`config.mk`:
```
export PLATFORM = ihp-sg13g2
export DESIGN_NAME = midi_poly
export DESIGN_NICKNAME = d
export VERILOG_FILES = /design/src/rtl/midi_poly.sv
export SDC_FILE = /design/constraint.sdc
export NUM_CORES = 1
export LEC_CHECK = 0
export ABC_AREA = 1
export BUFFER_PORTS_ARGS = -buffer_cell sg13g2_buf_2
export CELL_PAD_IN_SITES_DETAIL_PLACEMENT = 1
export CELL_PAD_IN_SITES_GLOBAL_PLACEMENT = 2
export CORE_MARGIN = 17
export CORE_UTILIZATION = 25
export CTS_CLUSTER_DIAMETER = 200
export DETAILED_ROUTE_END_ITERATION = 10
export PLACE_DENSITY_LB_ADDON = 0.25
export SLEW_MARGIN = 20
export SYNTH_ARGS = -nofsm -noshare
export SYNTH_HDL_FRONTEND = slang
export SYNTH_SLANG_ARGS = --single-unit
```
`constraint.sdc`:
```
create_clock -name CLK -period 1.7 [get_ports CLK]
set_input_delay 0.255 -clock CLK [delete_from_list [all_inputs] [get_ports CLK]]
set_output_delay 0.255 -clock CLK [all_outputs]
set_load 0.03 [all_outputs]
```
`src/rtl/midi_poly.sv`:
```
// Polyphonic MIDI decoder: channel-filtered parser with running status that drives VOICES gate/note/velocity slots.
// Outputs update one CE cycle after the final data byte; CE=0 freezes everything and no backpressure exists.
module midi_poly #(
  parameter int VOICES  = 4,
  parameter int CHANNEL = 0,
  parameter int OMNI    = 0
) (
  input  logic                  CLK,
  input  logic                  RST,
  input  logic                  CE,
  input  logic [7:0]            DATA,
  input  logic                  DV,
  output logic [7*VOICES-1:0]   NOTE_NUM,
  output logic [7*VOICES-1:0]   NOTE_VEL,
  output logic [VOICES-1:0]     GATE,
  output logic [6:0]            PROGRAM
);

  localparam int PW = (VOICES > 1) ? $clog2(VOICES) : 1;

  typedef enum logic [2:0] {
    S_WAIT, S_D1, S_D2, S_PROG, S_SKIP1, S_SKIP2, S_H_NOTE, S_H_PROG
  } state_t;

  state_t                  state_q, state_d;
  logic [7:0]              rs_q, rs_d;
  logic                    rs_vld_q, rs_vld_d;
  logic [6:0]              dat_q, dat_d, vel_q, vel_d, prog_q, prog_d;
  logic [VOICES-1:0][6:0]  vnote_q, vnote_d, vvel_q, vvel_d;
  logic [VOICES-1:0]       gate_q, gate_d;
  logic [PW-1:0]           ptr_q, ptr_d;

  logic                    chan_ok, is_on, hit, free;
  logic [PW-1:0]           hit_idx, free_idx, tgt;

  assign chan_ok = (OMNI != 0) || (DATA[3:0] == 4'(CHANNEL));

  // Retrigger a gated voice holding the note, else lowest free voice, else steal.
  always_comb begin
    hit      = 1'b0;
    free     = 1'b0;
    hit_idx  = '0;
    free_idx = '0;
    for (int i = 0; i < VOICES; i++) begin
      if (!hit && gate_q[i] && (vnote_q[i] == dat_q)) begin
        hit     = 1'b1;
        hit_idx = PW'(i);
      end
      if (!free && !gate_q[i]) begin
        free     = 1'b1;
        free_idx = PW'(i);
      end
    end
    tgt   = hit ? hit_idx : (free ? free_idx : ptr_q);
    is_on = rs_q[4] && (vel_q != 7'd0);
  end

  always_comb begin
    state_d  = state_q;
    rs_d     = rs_q;
    rs_vld_d = rs_vld_q;
    dat_d    = dat_q;
    vel_d    = vel_q;
    prog_d   = prog_q;
    vnote_d  = vnote_q;
    vvel_d   = vvel_q;
    gate_d   = gate_q;
    ptr_d    = ptr_q;
    if (CE) begin
      case (state_q)
        S_H_NOTE: begin
          state_d = S_WAIT;
          if (is_on) begin
            vnote_d[tgt] = dat_q;
            vvel_d[tgt]  = vel_q;
            gate_d[tgt]  = 1'b1;
            if (!hit && !free) ptr_d = (ptr_q == PW'(VOICES - 1)) ? '0 : ptr_q + PW'(1);
          end else begin
            for (int i = 0; i < VOICES; i++) begin
              if (gate_q[i] && (vnote_q[i] == dat_q)) begin
                gate_d[i] = 1'b0;
                vvel_d[i] = '0;
              end
            end
          end
        end
        S_H_PROG: begin
          prog_d  = dat_q;
          state_d = S_WAIT;
        end
        default: begin
          if (DV) begin
            if (DATA >= 8'hF8) begin
              state_d = state_q;
            end else if (DATA >= 8'hF0) begin
              rs_vld_d = 1'b0;
              state_d  = S_WAIT;
            end else if (DATA[7]) begin
              rs_vld_d = 1'b0;
              // 0xCn/0xDn carry one data byte, every other channel message two.
              if (!chan_ok) begin
                state_d = (DATA[6:5] == 2'b10) ? S_SKIP1 : S_SKIP2;
              end else begin
                case (DATA[6:4])
                  3'b000, 3'b001: begin
                    rs_vld_d = 1'b1;
                    rs_d     = DATA;
                    state_d  = S_D1;
                  end
                  3'b100: begin
                    rs_vld_d = 1'b1;
                    rs_d     = DATA;
                    state_d  = S_PROG;
                  end
                  3'b101:  state_d = S_SKIP1;
                  default: state_d = S_SKIP2;
                endcase
              end
            end else begin
              case (state_q)
                S_WAIT: begin
                  if (rs_vld_q) begin
                    dat_d   = DATA[6:0];
                    state_d = (rs_q[6:5] == 2'b00) ? S_D2 : S_H_PROG;
                  end
                end
                S_D1: begin
                  dat_d   = DATA[6:0];
                  state_d = S_D2;
                end
                S_D2: begin
                  vel_d   = DATA[6:0];
                  state_d = S_H_NOTE;
                end
                S_PROG: begin
                  dat_d   = DATA[6:0];
                  state_d = S_H_PROG;
                end
                S_SKIP2: state_d = S_SKIP1;
                S_SKIP1: state_d = S_WAIT;
                default: state_d = state_q;
              endcase
            end
          end
        end
      endcase
    end
  end

  always_ff @(posedge CLK) begin
    if (RST) begin
      state_q  <= S_WAIT;
      rs_q     <= '0;
      rs_vld_q <= 1'b0;
      dat_q    <= '0;
      vel_q    <= '0;
      prog_q   <= '0;
      vnote_q  <= '0;
      vvel_q   <= '0;
      gate_q   <= '0;
      ptr_q    <= '0;
    end else begin
      state_q  <= state_d;
      rs_q     <= rs_d;
      rs_vld_q <= rs_vld_d;
      dat_q    <= dat_d;
      vel_q    <= vel_d;
      prog_q   <= prog_d;
      vnote_q  <= vnote_d;
      vvel_q   <= vvel_d;
      gate_q   <= gate_d;
      ptr_q    <= ptr_d;
    end
  end

  assign NOTE_NUM = vnote_q;
  assign NOTE_VEL = vvel_q;
  assign GATE     = gate_q;
  assign PROGRAM  = prog_q;

endmodule

```
# [Word level (Yosys, flattened, before mapping)]
# Cells that the tools add are included.
[word_totals] regBits=94 latch_bits=0 ramBits=0 rom_bits=0 output_inout_bits=67 word_cells=153 mem_count=0
[classes] addsub=1 mul=0 div=0 magnitude_cmp=4 eq_ne=19 shifts=0 n_mux=50 bitwise=5 reduce_logical=55
[ops] cell="bitwise mux 28 bit" n=2
[ops] cell="2-to-1 mux 7 bit" n=6
[ops] cell="equality test 7 bit" n=4
[ops] cell="2-to-1 mux 28 bit" n=1
[ops] cell="2-to-1 mux 3 bit" n=8
[ops] cell="2-to-1 mux 1 bit" n=20
[ops] cell="equality test 3 bit, second input constant" n=6
[ops] cell="case mux 3 bit (6 select lines)" n=1
[ops] cell="greater-or-equal comparator 8 bit, second input constant" n=2
[ops] cell="logical AND 1 bit" n=16
[ops] cell="AND reduction 8 bit" n=2
[ops] cell="AND reduction 3 bit" n=5
[ops] cell="demux 7 bit (select 2 bit)" n=1
[ops] cell="2-to-1 mux 2 bit" n=7
[ops] cell="case mux 7 bit (2 select lines)" n=1
[ops] cell="nonzero test 2 bit" n=7
[ops] cell="logical NOT 1 bit" n=10
[ops] cell="AND reduction 5 bit" n=2
[ops] cell="case mux 3 bit (3 select lines)" n=1
[ops] cell="nonzero test 9 bit" n=1
[ops] cell="AND reduction 7 bit" n=1
[ops] cell="nonzero test 7 bit" n=1
[ops] cell="equality test 3 x 1 -> 1 bit, second input constant" n=2
[ops] cell="equality test 3 x 2 -> 1 bit, second input constant" n=2
[ops] cell="other kinds (17)" n=25

# [Depth between registers and ports, before layout]
# Gate-level depths: netlist of the first run.
[logic_depth] ltp_word=22 mapped_depth=19 ltp_nobuf=16

# [Worst setup path before layout of the first run]
# Ideal clock, no wire load.
[synth_timing] path_type="reg-to-reg" from="register vnote_q (netlist bit NOTE_NUM[15])" to="register vvel_q (netlist bit NOTE_VEL[3])" setup_ns=0.118 arrival_time_ns=1.321 required_ns=1.582 path_slack_ns=0.261 stages_incl_launch_ff=15 path_cell_list="dfrbpq_1 -> xnor2_1 -> nand2_1 -> nor2_2 -> nand2_2 -> nand2_2 -> nand2_1 -> nand2_1 -> nand2_2 -> nor2_2 -> nand2_2 -> buf_8 -> nand3_1 -> nand2_2 -> nor2b_2"
[synth_between] elab_chain_cells=14 elab_cells_between_ends=17 classes_between="order compare: 2; eq/ne: 1; mux: 9; reduce/logical: 5"
[synth_lines] item="from (decl)" line="29" rtl="logic [VOICES-1:0][6:0] vnote_q, vnote_d, vvel_q, vvel_d;"
[synth_lines] item="from (signal assigned)" line="169" rtl="vnote_q <= vnote_d;"
[synth_lines] item="equality test 7 bit (*)" line="45" rtl="if (!hit && gate_q[i] && (vnote_q[i] == dat_q)) begin"
[synth_lines] item="logical AND 1 bit (*)" line="45"
[synth_lines] item="2-to-1 mux 1 bit" line="45"
[synth_lines] item="logical NOT 1 bit" line="45"
[synth_lines] item="logical AND 1 bit (2 in series)" line="45"
[synth_lines] item="2-to-1 mux 2 bit / 2-to-1 mux 1 bit (equally long branches)" line="45"
[synth_lines] item="2-to-1 mux 2 bit (*)" line="54" rtl="tgt = hit ? hit_idx : (free ? free_idx : ptr_q);"
[synth_lines] item="less-than comparator 2 x 3 -> 1 bit (not written as such) / greater-or-equal comparator 2 x 1 -> 1 bit (equally long branches)" line="75" rtl="vvel_d[tgt] = vel_q;"
[synth_lines] item="logical AND 1 bit (not written as such)" line="75"
[synth_lines] item="2-to-1 mux 7 bit (not written as such)" line="75"
[synth_lines] item="demux 7 bit (select 2 bit) (*)" line="75"
[synth_lines] item="bitwise mux 28 bit (*)" line="75"
[synth_lines] item="2-to-1 mux 28 bit (*)" line="73" rtl="if (is_on) begin"
[synth_lines] item="to (signal assigned)" line="170" rtl="vvel_q <= vvel_d;"
[synth_lines] item="to (decl)" line="29"
# Every way passes the cells marked *; elsewhere a longest branch is shown, timed or not.
# A chain may end at the register's enable or synchronous reset.

# [Final worst setup path of the first run]
[layout_timing] from="register dat_q[5]" to="register vnote_q (netlist bit NOTE_NUM[8])"
[layout_between] elab_chain_cells=21 elab_cells_between_ends=28 classes_between="order compare: 2; eq/ne: 4; mux: 11; reduce/logical: 11"
[layout_lines] item="from (decl)" line="28" rtl="logic [6:0] dat_q, dat_d, vel_q, vel_d, prog_q, prog_d;"
[layout_lines] item="from (signal assigned)" line="166" rtl="dat_q <= dat_d;"
[layout_lines] item="equality test 7 bit" line="45"
[layout_lines] item="logical AND 1 bit" line="45"
[layout_lines] item="2-to-1 mux 1 bit" line="45"
[layout_lines] item="logical NOT 1 bit" line="45"
[layout_lines] item="logical AND 1 bit (2 in series)" line="45"
[layout_lines] item="2-to-1 mux 1 bit" line="45"
[layout_lines] item="logical NOT 1 bit" line="45"
[layout_lines] item="logical AND 1 bit (2 in series)" line="45"
[layout_lines] item="[2 not listed]"
[layout_lines] item="logical AND 1 bit (2 in series)" line="45"
[layout_lines] item="2-to-1 mux 2 bit / 2-to-1 mux 1 bit (equally long branches)" line="45"
[layout_lines] item="2-to-1 mux 2 bit (*)" line="54"
[layout_lines] item="less-than comparator 2 x 3 -> 1 bit (not written as such) / greater-or-equal comparator 2 x 1 -> 1 bit (equally long branches)" line="74" rtl="vnote_d[tgt] = dat_q;"
[layout_lines] item="logical AND 1 bit (not written as such)" line="74"
[layout_lines] item="2-to-1 mux 7 bit (not written as such)" line="74"
[layout_lines] item="demux 7 bit (select 2 bit) (*)" line="74"
[layout_lines] item="bitwise mux 28 bit (*)" line="74"
# Marks and branches as above.

==> metrics.md, run 1 <==
| Metric | Value |
|---|---|
| Vias after detailed routing | 4805 |
| Reg-to-Reg End | NOTE_NUM[8]$_SDFFE_PP0P_ |
| Mapped Area | 0.00941 mm^2 |
| Worst setup startpoint | dat_q[5]$_SDFFE_PP0P_ |
| PwrDens | 435 mW/mm^2 |
| CP Launch Type | flop |
| Num tapcells | 0 |
| # diodes | 0 |
| Setup TNS | 0 ns |
| Syn avg cell area | 14.2 um^2 |
| Largest net degree at the start of global routing | 17 |
| Max Buffers Root-to-Sink | 2 |
| CTS Buf Count | 17 |
| R2R setup slack | 0.13 ns |
| Crit path to | NOTE_NUM[8]$_SDFFE_PP0P_ |
| Yosys warning count | 1 |
| Initial DRC count | 167 |
| First-pass GRT wire length | 36400 um |
| CP Data Required Time | 1.88 ns |
| Clock slew at reported path FFs | 0.03 ns |
| Yosys cell types | 31 |
| Peak supply drop | 0.0302 V |
| Wire length per cell | 26.1 um |
| CTS HTree Levels | 4 |
| Outcome | finished with violations |
| Comb pwr share | 4.0% |
| Total power | 5240 uW |
| Crit-path max FO | 6 |
| Initial Util | 25.7% |
| Die width | 228 um |
| # DRC | 0 |
| Initial antenna violation count | 0 |
| Clk sinks | 90 |
| Final Hold Vio Count | 0 |
| Tmin final | 1.57 ns |
| Max-fanout violation count | 1 |
| Number of global-route vias before repair | 5208 |
| Max-Slew Margin vs Limit | 87.7% |
| Final nets | 923 |
| Sequential share of the synthesized area | 46.9% |
| Share of layout cells above drive strength 1 | 19.1% |
| Clock insertion delay at the later pin of the skew report | 0.30 ns |
| Syn Inst Count | 664 |
| Hold Path Stages | 2 |
| TritonCTS clock tree | done |
| Die Span Y | 228 um |
| Crit Path Class | flop to flop |
| Final Max Slew Viols | 0 |
| Worst Skew | 0.00476 ns |
| RePlAce Congestion | 0.492 |
| RR Startpoint | dat_q[5]$_SDFFE_PP0P_ |
| Clock power frac | 40.6% |
| Pint | 4380 uW |
| Fin crit share | 92.3% |
| Cell Rows | 50 |
| Leak | 1.51 uW |
| Commonest non-fill, non-tap cell in the layout | nand2_1 |
| Ports | 79 |
| Total die area | 0.0520 mm^2 |
| Final WL | 23900 um |
| Hold buffer count at CTS | 0 |
| Failing checks | max-fanout violations |
| P_sw | 861 uW |
| Worst-Margin Slew | 0.309 ns |
| Core Box Area | 0.0366 mm^2 |
| Port Buffers | 78 |
| Syn-to-layout area delta | 28.0% |
| F_max | 638 MHz |
| Cell depth of the worst flop-to-flop path | 15 |
| Fraction of power consumed by sequential logic | 55.3% |
| Sw Ratio | 16.4% |
| Max Cap Viol | 0 |
| Hold Crit Class | input port to flop |
| Synth Register Bits | 90 |
| Setup violators final | 0 |
| Routed vias/inst | 5.25 |
| GRT Util Overall | 6.25% |
| Hpwl dp | 19200 um |
| Worst path arrival time | 1.75 ns |
| Antenna viol nets, final | 0 |
| Clk root buf | buf_8 |
| Most frequent cells in the layout | nand2_1 (130), tiehi (90), buf_2 (89) |
| Grt ovf | 0 |
| Worst setup EP type | flop |
| TritonRoute pass-1 iters | 4 |
## final cells by class
class                           instances  area, um^2
Timing Repair Buffer                  171        1610
Sequential cell                        90        4420
Fill cell                            2730       24500
Clock inverter                          6        32.7
Inverter                               72         475
Tie cell                               90         653
Clock buffer                           17         749
Multi-Input combinational cell        469        4110
## registers in the layout (all words and copies together), names as in the netlist
name / cells
NOTE_VEL: 28
vel_q: 7
state_q: 3
dat_q: 7
GATE: 4
PROGRAM: 7
rs_vld_q: 1
rs_q: 3
ptr_q: 2
NOTE_NUM: 28
## routing by layer
| layer | share of wire (%) | track usage [%] | wire (um) |
|---|---|---|---|
| Metal2 | 55 | 15.2 | 13100 |
| Metal3 | 45 | 10.3 | 10700 |
| Metal4 | 0.56 | 0 | 134 |
| Metal5 | 0 | 0 | 0 |
## cell families (layout without fill, tap and decap cells)
family | count (synthesis) | in the layout | synth area share, %
DFF | 90 | 90 | 46.9
buffers and inverters | 104 | 266 | 9.81
AOI/OAI and AO/OA | 131 | 131 | 12.7
xor gates and xnor gates | 17 | 17 | 2.62
and+or+nand+nor | 321 | 321 | 27.9
other | 1 | 90 | 0.0771
## stage by stage
stage / hold WS (ns) / worst slack (ns) / instance area, um^2 / cells / utilization (%)
global placement: 0.277 / 0.0718 / 11000 / 875 / 30.1
CTS: 0.142 / 0.00715 / 11800 / 899 / 32.3
global route: 0.144 / -0.000258 / 12000 / 915 / 32.9
floorplan: 0.264 / 0.261 / 10100 / 753 / -
detailed placement: 0.279 / -0.0144 / 11000 / 875 / 30.1
finish: 0.156 / 0.131 / 12000 / 915 / 32.9
## synth_stat cells
library cell  instances  share of area, %
nand2_1             134                10
dfrbpq_1             90                47
nor2_1               87               6.7
a21oi_1              70               6.7
inv_1                64               3.7
o21ai_1              58               5.6
nand3_1              31               3.0
buf_1                17               1.3
nand2_2              16               1.9
xnor2_1              15               2.3
nor2_2               10               1.2
nor2b_1              10              0.96
nor3_1                9              0.87
nand3b_1              7              0.94
inv_8                 6               1.2
buf_2                 5              0.48
buf_8                 5               1.3
nor4_1                5              0.58
buf_16                3               1.4
nand2b_1              3              0.29
nand4_1               3              0.35
a21o_1                2              0.27
and3_1                2              0.27
buf_4                 2              0.31
inv_2                 2              0.15
nor2b_2               2              0.27
xor2_1                2              0.31
a22oi_1               1              0.12
nand2b_2              1              0.15
nor3_2                1              0.17
tiehi                 1             0.077
## worst min path at each step
stage	start	to
after global placement	rs_q[5]$_SDFFE_PP0P_	rs_q[5]$_SDFFE_PP0P_
after global routing	RST	rs_vld_q$_SDFFE_PP0P_
after CTS	RST	rs_vld_q$_SDFFE_PP0P_
after floorplan	rs_q[5]$_SDFFE_PP0P_	rs_q[5]$_SDFFE_PP0P_
after detailed placement	rs_q[5]$_SDFFE_PP0P_	rs_q[5]$_SDFFE_PP0P_
final	RST	rs_vld_q$_SDFFE_PP0P_
## power groups by stage
stage | clock (uW) | sequential [uW] | combinational [uW]
after floorplan | 0 | 2920 | 145
after global placement | 0 | 2920 | 195
after detailed placement | 0 | 2920 | 199
after CTS | 2190 | 2900 | 199
after global routing | 2290 | 2900 | 240
final | 2130 | 2900 | 210
## critical path, stage by stage (launching register included)
cell      delay [ns]
dfrbpq_2        0.25
buf_8           0.11
nand2_1         0.04
nand2_1         0.05
nor2_1          0.07
nand2_1         0.06
nor2_2          0.08
nand2_2         0.06
nand2_1         0.05
nand2_1         0.08
nand2_2         0.09
nand3_1         0.12
buf_2           0.13
buf_2           0.10
o21ai_1         0.10
a21oi_1         0.05
## repair_timing
| action | 4_1_cts | 5_1_grt |
|---|---|---|
| pin swaps | 1 | 9 |
| setup endpoints to repair | 22 | 55 |
| gates resized for setup | 2 | 21 |
| setup buffers | 1 | 16 |
(Power assumes the default switching activity.)
==> inputs of run 2 (changes only) <==
- CORE_UTILIZATION: 25 -> 37
==> run 2 against run 1 <==
The flow still finishes with violations (max-fanout violations). Register-to-register slack worse by 0.08 ns. Hold slack lost 0.0096 ns. Final cell count is 0.98% higher. Critical path depth shrank 1. Fmax fell by 5.0%. First-iteration DRC count grew 59%. Setup slack got worse by 0.082 ns. Global-route usage is 2.0 points higher. Largest cell class unchanged. Largest power group unchanged.
==> metrics.md, run 2 (synthesis gave the netlist of run 1 again) <==
| Metric | Value |
|---|---|
| Grt ovf | 0 |
| Worst Skew | 0.00501 ns |
| Initial Util | 38.2% |
| Cell Rows | 41 |
| CP Launch Type | flop |
| Die width | 193 um |
| Largest net degree at the start of global routing | 17 |
| Max Buffers Root-to-Sink | 2 |
| F_max | 606 MHz |
| Wire length per cell | 24.6 um |
| Max incr delay on CP | 0.27 ns |
| Initial antenna violation count | 0 |
| Antenna viol nets, final | 0 |
| Metal2 Routed Length | 12900 um |
| Initial DRC count | 266 |
| Setup violators final | 0 |
| CP Data Required Time | 1.88 ns |
| Clk root buf | buf_8 |
| Total power | 5220 uW |
| Final nets | 932 |
| Num tapcells | 0 |
| Placed insts | 867 |
| RePlAce Congestion | 0.505 |
| Hold buffer count at CTS | 0 |
| Total die area | 0.0374 mm^2 |
| Fin crit share | 97.1% |
| Syn-to-layout area delta | 29.3% |
| CTS Buf Count | 17 |
| Most frequent cells in the layout | nand2_1 (128), tiehi (90), buf_2 (90) |
| Ports | 79 |
| Leak | 0.752 uW |
| WL Metal4 | 328 um |
| Vias after detailed routing | 4823 |
| Peak supply drop | 0.00711 V |
| Hpwl dp | 18100 um |
| Worst setup EP type | flop |
| GRT Util Overall | 8.21% |
| Worst path slowest cell | dfrbpq_2 |
| RSZ-0062 raised after global routing | true |
| Routed vias/inst | 5.22 |
| Tmin final | 1.65 ns |
| Max Cap Viol | 0 |
| DR WL Metal3 | 9550 um |
| Number of global-route vias before repair | 5075 |
| Outcome | finished with violations |
| Worst path arrival time | 1.83 ns |
| # DRC | 0 |
| Max-Slew Margin vs Limit | 87.7% |
| Failing checks | max-fanout violations |
| Port Buffers | 78 |
| Clock insertion delay at the later pin of the skew report | 0.30 ns |
| Fill cells | 1804 |
| TritonCTS clock tree | done |
| Hold Crit Class | input port to flop |
| Final Max Slew Viols | 0 |
| Clock slew at reported path FFs | 0.03 ns |
| Worst-Margin Slew | 0.309 ns |
| CTS HTree Levels | 4 |
| Crit path cell chain | buf_2, xnor2_1, nand2_1, nor2_2, nand2_2, nand2_2, nand2_1, nand2_2, nand2_2, buf_8, nor3_2, buf_4, o21ai_1, a21oi_1 |
| Clk sinks | 90 |
| Final Hold Vio Count | 0 |
| TritonRoute pass-1 iters | 4 |
| First-pass GRT wire length | 34600 um |
| Die Span Y | 193 um |
| Core Box Area | 0.0246 mm^2 |
| Share of layout cells above drive strength 1 | 20.1% |
| # diodes | 0 |
| Crit Path Class | flop to flop |
| Final WL | 22700 um |
| Crit-path max FO | 8 |
| Final cell count without fillers | 924 |
| PwrDens | 429 mW/mm^2 |
| Commonest non-fill, non-tap cell in the layout | nand2_1 |
| Max-fanout violation count | 1 |
| CP dominant cell by count | nand2_2 |
run 2: worst paths after layout:
path                                             from                   endpoint  slack (ns)  cells after the start
worst max register to register  dat_q[6]$_SDFFE_PP0P_  NOTE_NUM[14]$_SDFFE_PP0P_        0.05                     14
worst min register to register   rs_q[5]$_SDFFE_PP0P_       rs_q[5]$_SDFFE_PP0P_        0.29                      1
worst max-delay path            dat_q[6]$_SDFFE_PP0P_  NOTE_NUM[14]$_SDFFE_PP0P_        0.05                     14
worst min-delay path                              RST       GATE[1]$_SDFFE_PP0P_        0.15                      2
run 2: worst max-delay path, delay by kind of cell (launching register included):
| family | cells | cell delay, ns |
|---|---|---|
| xor gates and xnor gates | 1 | 0.09 |
| buffers and inverters | 3 | 0.40 |
| AOI/OAI and AO/OA | 2 | 0.15 |
| and+or+nand+nor | 8 | 0.62 |
| DFF | 1 | 0.27 |
run 2: area by class of cell:
class	count	area [um^2]	share of cell area, %
Clock buffer	17	749	6.16
Sequential cell	90	4420	36.3
Tie cell	90	653	5.37
Timing Repair Buffer	180	1710	14.0
Inverter	72	474	3.89
Multi-Input combinational cell	469	4130	34.0
Clock inverter	6	32.7	0.268
run 2: stage by stage:
step	TNS, ns	instance area, um^2	hold slack [ns]	utilization (%)	setup WS, ns
global route	-0.457	12200	0.139	49.4	-0.0740
global placement	0	10900	0.279	44.5	0.0283
CTS	0	11700	0.128	47.7	0.0278
detailed placement	-0.392	10900	0.283	44.5	-0.0622
finish	0	12200	0.146	49.4	0.0493
floorplan	0	10100	0.264	-	0.261
run 2: per-layer routing:
layer	up-vias	share of wire, %	GRT usage [%]
Metal1	2626	-	-
Metal2	2146	57	21.0
Metal3	51	42	12.7
Metal4	0	1.4	0.0119
Metal5	-	0	0
run 2: what timing repair did:
action                                  4_1_cts  5_1_grt
endpoints found under the setup margin       17       57
cloned                                        0        0
gates resized for setup                       4       36
setup buffers                                 0       34
pin swaps                                     0       25
run 2: where the power goes:
part / switching (uW) / internal, uW / total [uW]
sequential: 10.7 / 2890 / 2900
clock: 683 / 1420 / 2100
combinational: 145 / 72.5 / 217
total: 839 / 4380 / 5220
==> inputs of run 3 (changes only) <==
- ABC_AREA: 1 -> unset
- CORE_UTILIZATION: 37 -> 38
==> run 3 against run 2 <==
The flow still finishes with violations (max-fanout violations). Die area decreased by 4.8%. Register-to-register slack improved by 0.06 ns. Combinational power shrank 48%. Setup slack improved by 0.063 ns. First-iteration DRC count decreased by 31%. Critical path type unchanged. Largest power group unchanged. Highest routed layer unchanged.
==> metrics.md, run 3 <==
| Metric | Value |
|---|---|
| Outcome | finished with violations |
| Failing checks | max-fanout violations |
| Peak supply drop | 0.0101 V |
| Initial Util | 39.1% |
| Synth area leaders | dfrbpq_1 (48%), a21oi_1 (5.3%), nand2_1 (4.5%) |
| Max-Slew Margin vs Limit | 85.1% |
| Final Hold Vio Count | 0 |
| Clock insertion delay at the later pin of the skew report | 0.30 ns |
| Final Max Slew Viols | 0 |
| Mapped Area | 0.00910 mm^2 |
| Vias after detailed routing | 4395 |
| Grt ovf | 0 |
| First-pass GRT wire length | 32500 um |
| RR Startpoint | dat_q[2]$_SDFFE_PP0P_ |
| Cell Rows | 40 |
| Largest net degree at the start of global routing | 17 |
| CP Launch Type | flop |
| Commonest non-fill, non-tap cell in the layout | tiehi |
| TritonCTS clock tree | done |
| Count leader, synth | dfrbpq_1 |
| Tmin final | 1.59 ns |
| Syn avg cell area | 16.2 um^2 |
| GRT Util Overall | 7.94% |
| Share of layout cells above drive strength 1 | 14.3% |
| Number of global-route vias before repair | 4712 |
| Final WL | 20700 um |
| Clock slew at reported path FFs | 0.03 ns |
| Max Cap Viol | 0 |
| RSZ-0062 raised after global routing | false |
| Clk root buf | buf_8 |
| Worst setup startpoint | dat_q[2]$_SDFFE_PP0P_ |
| Reg area | 0.00441 mm^2 |
| Synth area leader | dfrbpq_1 |
| Die width | 189 um |
| Sequential share of the synthesized area | 48.4% |
| Ports | 79 |
| Port Buffers | 78 |
| Synth Register Bits | 90 |
| Max Buffers Root-to-Sink | 2 |
| Worst Skew | 0.00593 ns |
| PwrDens | 450 mW/mm^2 |
| Syn Inst Count | 563 |
| Fill cells | 1634 |
| # DRC | 0 |
| Crit-path max FO | 7 |
| RePlAce Congestion | 0.495 |
| Yosys warning count | 1 |
| CTS HTree Levels | 4 |
| Crit Path Class | flop to flop |
| TritonRoute pass-1 iters | 4 |
| Post-synth top area share | 48.4% |
| Antenna viol nets, final | 0 |
| Total die area | 0.0356 mm^2 |
| Start point of the worst hold path | RST |
| Hold Crit Class | input port to flop |
| Most frequent cells in the layout | tiehi (90), dfrbpq_1 (89), buf_2 (81) |
| # diodes | 0 |
| Final core occ | 48.5% |
| Leak | 0.735 uW |
| Syn-to-layout area delta | 24.1% |
| Max-fanout violation count | 1 |
| CP Data Required Time | 1.87 ns |
| Final nets | 777 |
| Routed vias/inst | 5.72 |
| Clk sinks | 90 |
| F_max | 630 MHz |
| Initial DRC count | 183 |
| Initial antenna violation count | 0 |
| Worst setup EP type | flop |
| Wire length per cell | 26.9 um |
| Leading cell types by count after synthesis | dfrbpq_1 (90), nand2_1 (57), a21oi_1 (53) |
| Die Span Y | 189 um |
| Num tapcells | 0 |
| Setup violators final | 0 |
| Setup TNS | 0 ns |
| Worst path arrival time | 1.75 ns |
| Core Box Area | 0.0233 mm^2 |
| Worst-Margin Slew | 0.373 ns |
| Area occupied by multi-input gates | 0.00412 mm^2 |
| R2R setup slack | 0.11 ns |
| Fin crit share | 93.4% |
| Ys flop type | dfrbpq_1 |
| CTS Buf Count | 17 |
| Hpwl dp | 16600 um |
| Yosys cell types | 32 |
-- run 3: cell types whose count changed after synthesis, sizes merged, moves of 15 or more --
cell    previous run  this run
nand2            150        57
nor2              97        13
inv               72        20
nand4              3        27
mux2               0        22
buf               32        51
nor2b             12        30
a21oi             70        54
and2               0        16
nand2b             4        20
o21ai             58        43
-- run 3: kinds of logic after synthesis --
logic type,after synthesis,synth area share (%)
buffers and inverters,71,6.40
XOR/XNOR,30,4.78
other,1,0.0797
multiplexers,22,4.39
flip-flops,90,48.4
AO/OA/AOI/OAI,118,12.4
AND/OR/NAND/NOR,231,23.5
-- run 3: power by group --
group          internal (uW)  switching [uW]
Sequential              2870            3.81
Combinational           29.3            84.0
Clock                   1420             672
-- run 3: layout make-up --
class / instances / area share (%)
Clock buffer: 17 / 6.63
Multi-Input combinational cell: 401 / 36.4
Inverter: 20 / 0.963
Tie cell: 90 / 5.78
Timing Repair Buffer: 145 / 10.9
Clock inverter: 6 / 0.289
Sequential cell: 90 / 39.0
-- run 3: what timing repair did --
action / 4_1_cts / 5_1_grt
hold buffers: 0 / 0
setup buffers: 0 / 7
resized for setup: 0 / 3
setup endpoints to repair: 0 / 32
-- run 3: layer usage --
| metal | share of wire, % | wire length (um) | global-route usage, % | vias to the layer above |
|---|---|---|---|---|
| Metal2 | 55 | 11500 | 20.5 | 2001 |
| Metal1 | - | - | - | 2335 |
| Metal3 | 43 | 8830 | 12.2 | 59 |
| Metal4 | 1.9 | 395 | 0 | 0 |
| Metal5 | 0 | 0 | 0 | - |
-- run 3: final timing paths --
kind | to | depth (start not counted)
setup / recovery | NOTE_VEL[13]$_SDFFE_PP0P_ | 6
setup reg to reg | NOTE_VEL[13]$_SDFFE_PP0P_ | 6
hold / removal | GATE[1]$_SDFFE_PP0P_ | 2
hold reg to reg | rs_q[5]$_SDFFE_PP0P_ | 2
-- run 3: worst max-delay path, stage by stage, from the launching register on --
cell and delay (ns):
dfrbpq_1 0.29, xor2_1 0.16, nor4_1 0.21, nand4_1 0.29
a21oi_2 0.27, o21ai_1 0.13, a21oi_1 0.10
-- run 3: through the flow --
stage,area (um^2),hold WS [ns],setup slack (ns),instances,power [uW]
after global placement,10500,0.267,0.0943,739,3010
after floorplan,9750,0.255,0.324,652,2980
final,11300,0.136,0.112,769,5080
after CTS,11200,0.112,0.0506,762,5120
after global routing,11300,0.117,0.0116,769,5220
after detailed placement,10500,0.275,0.0463,739,3010
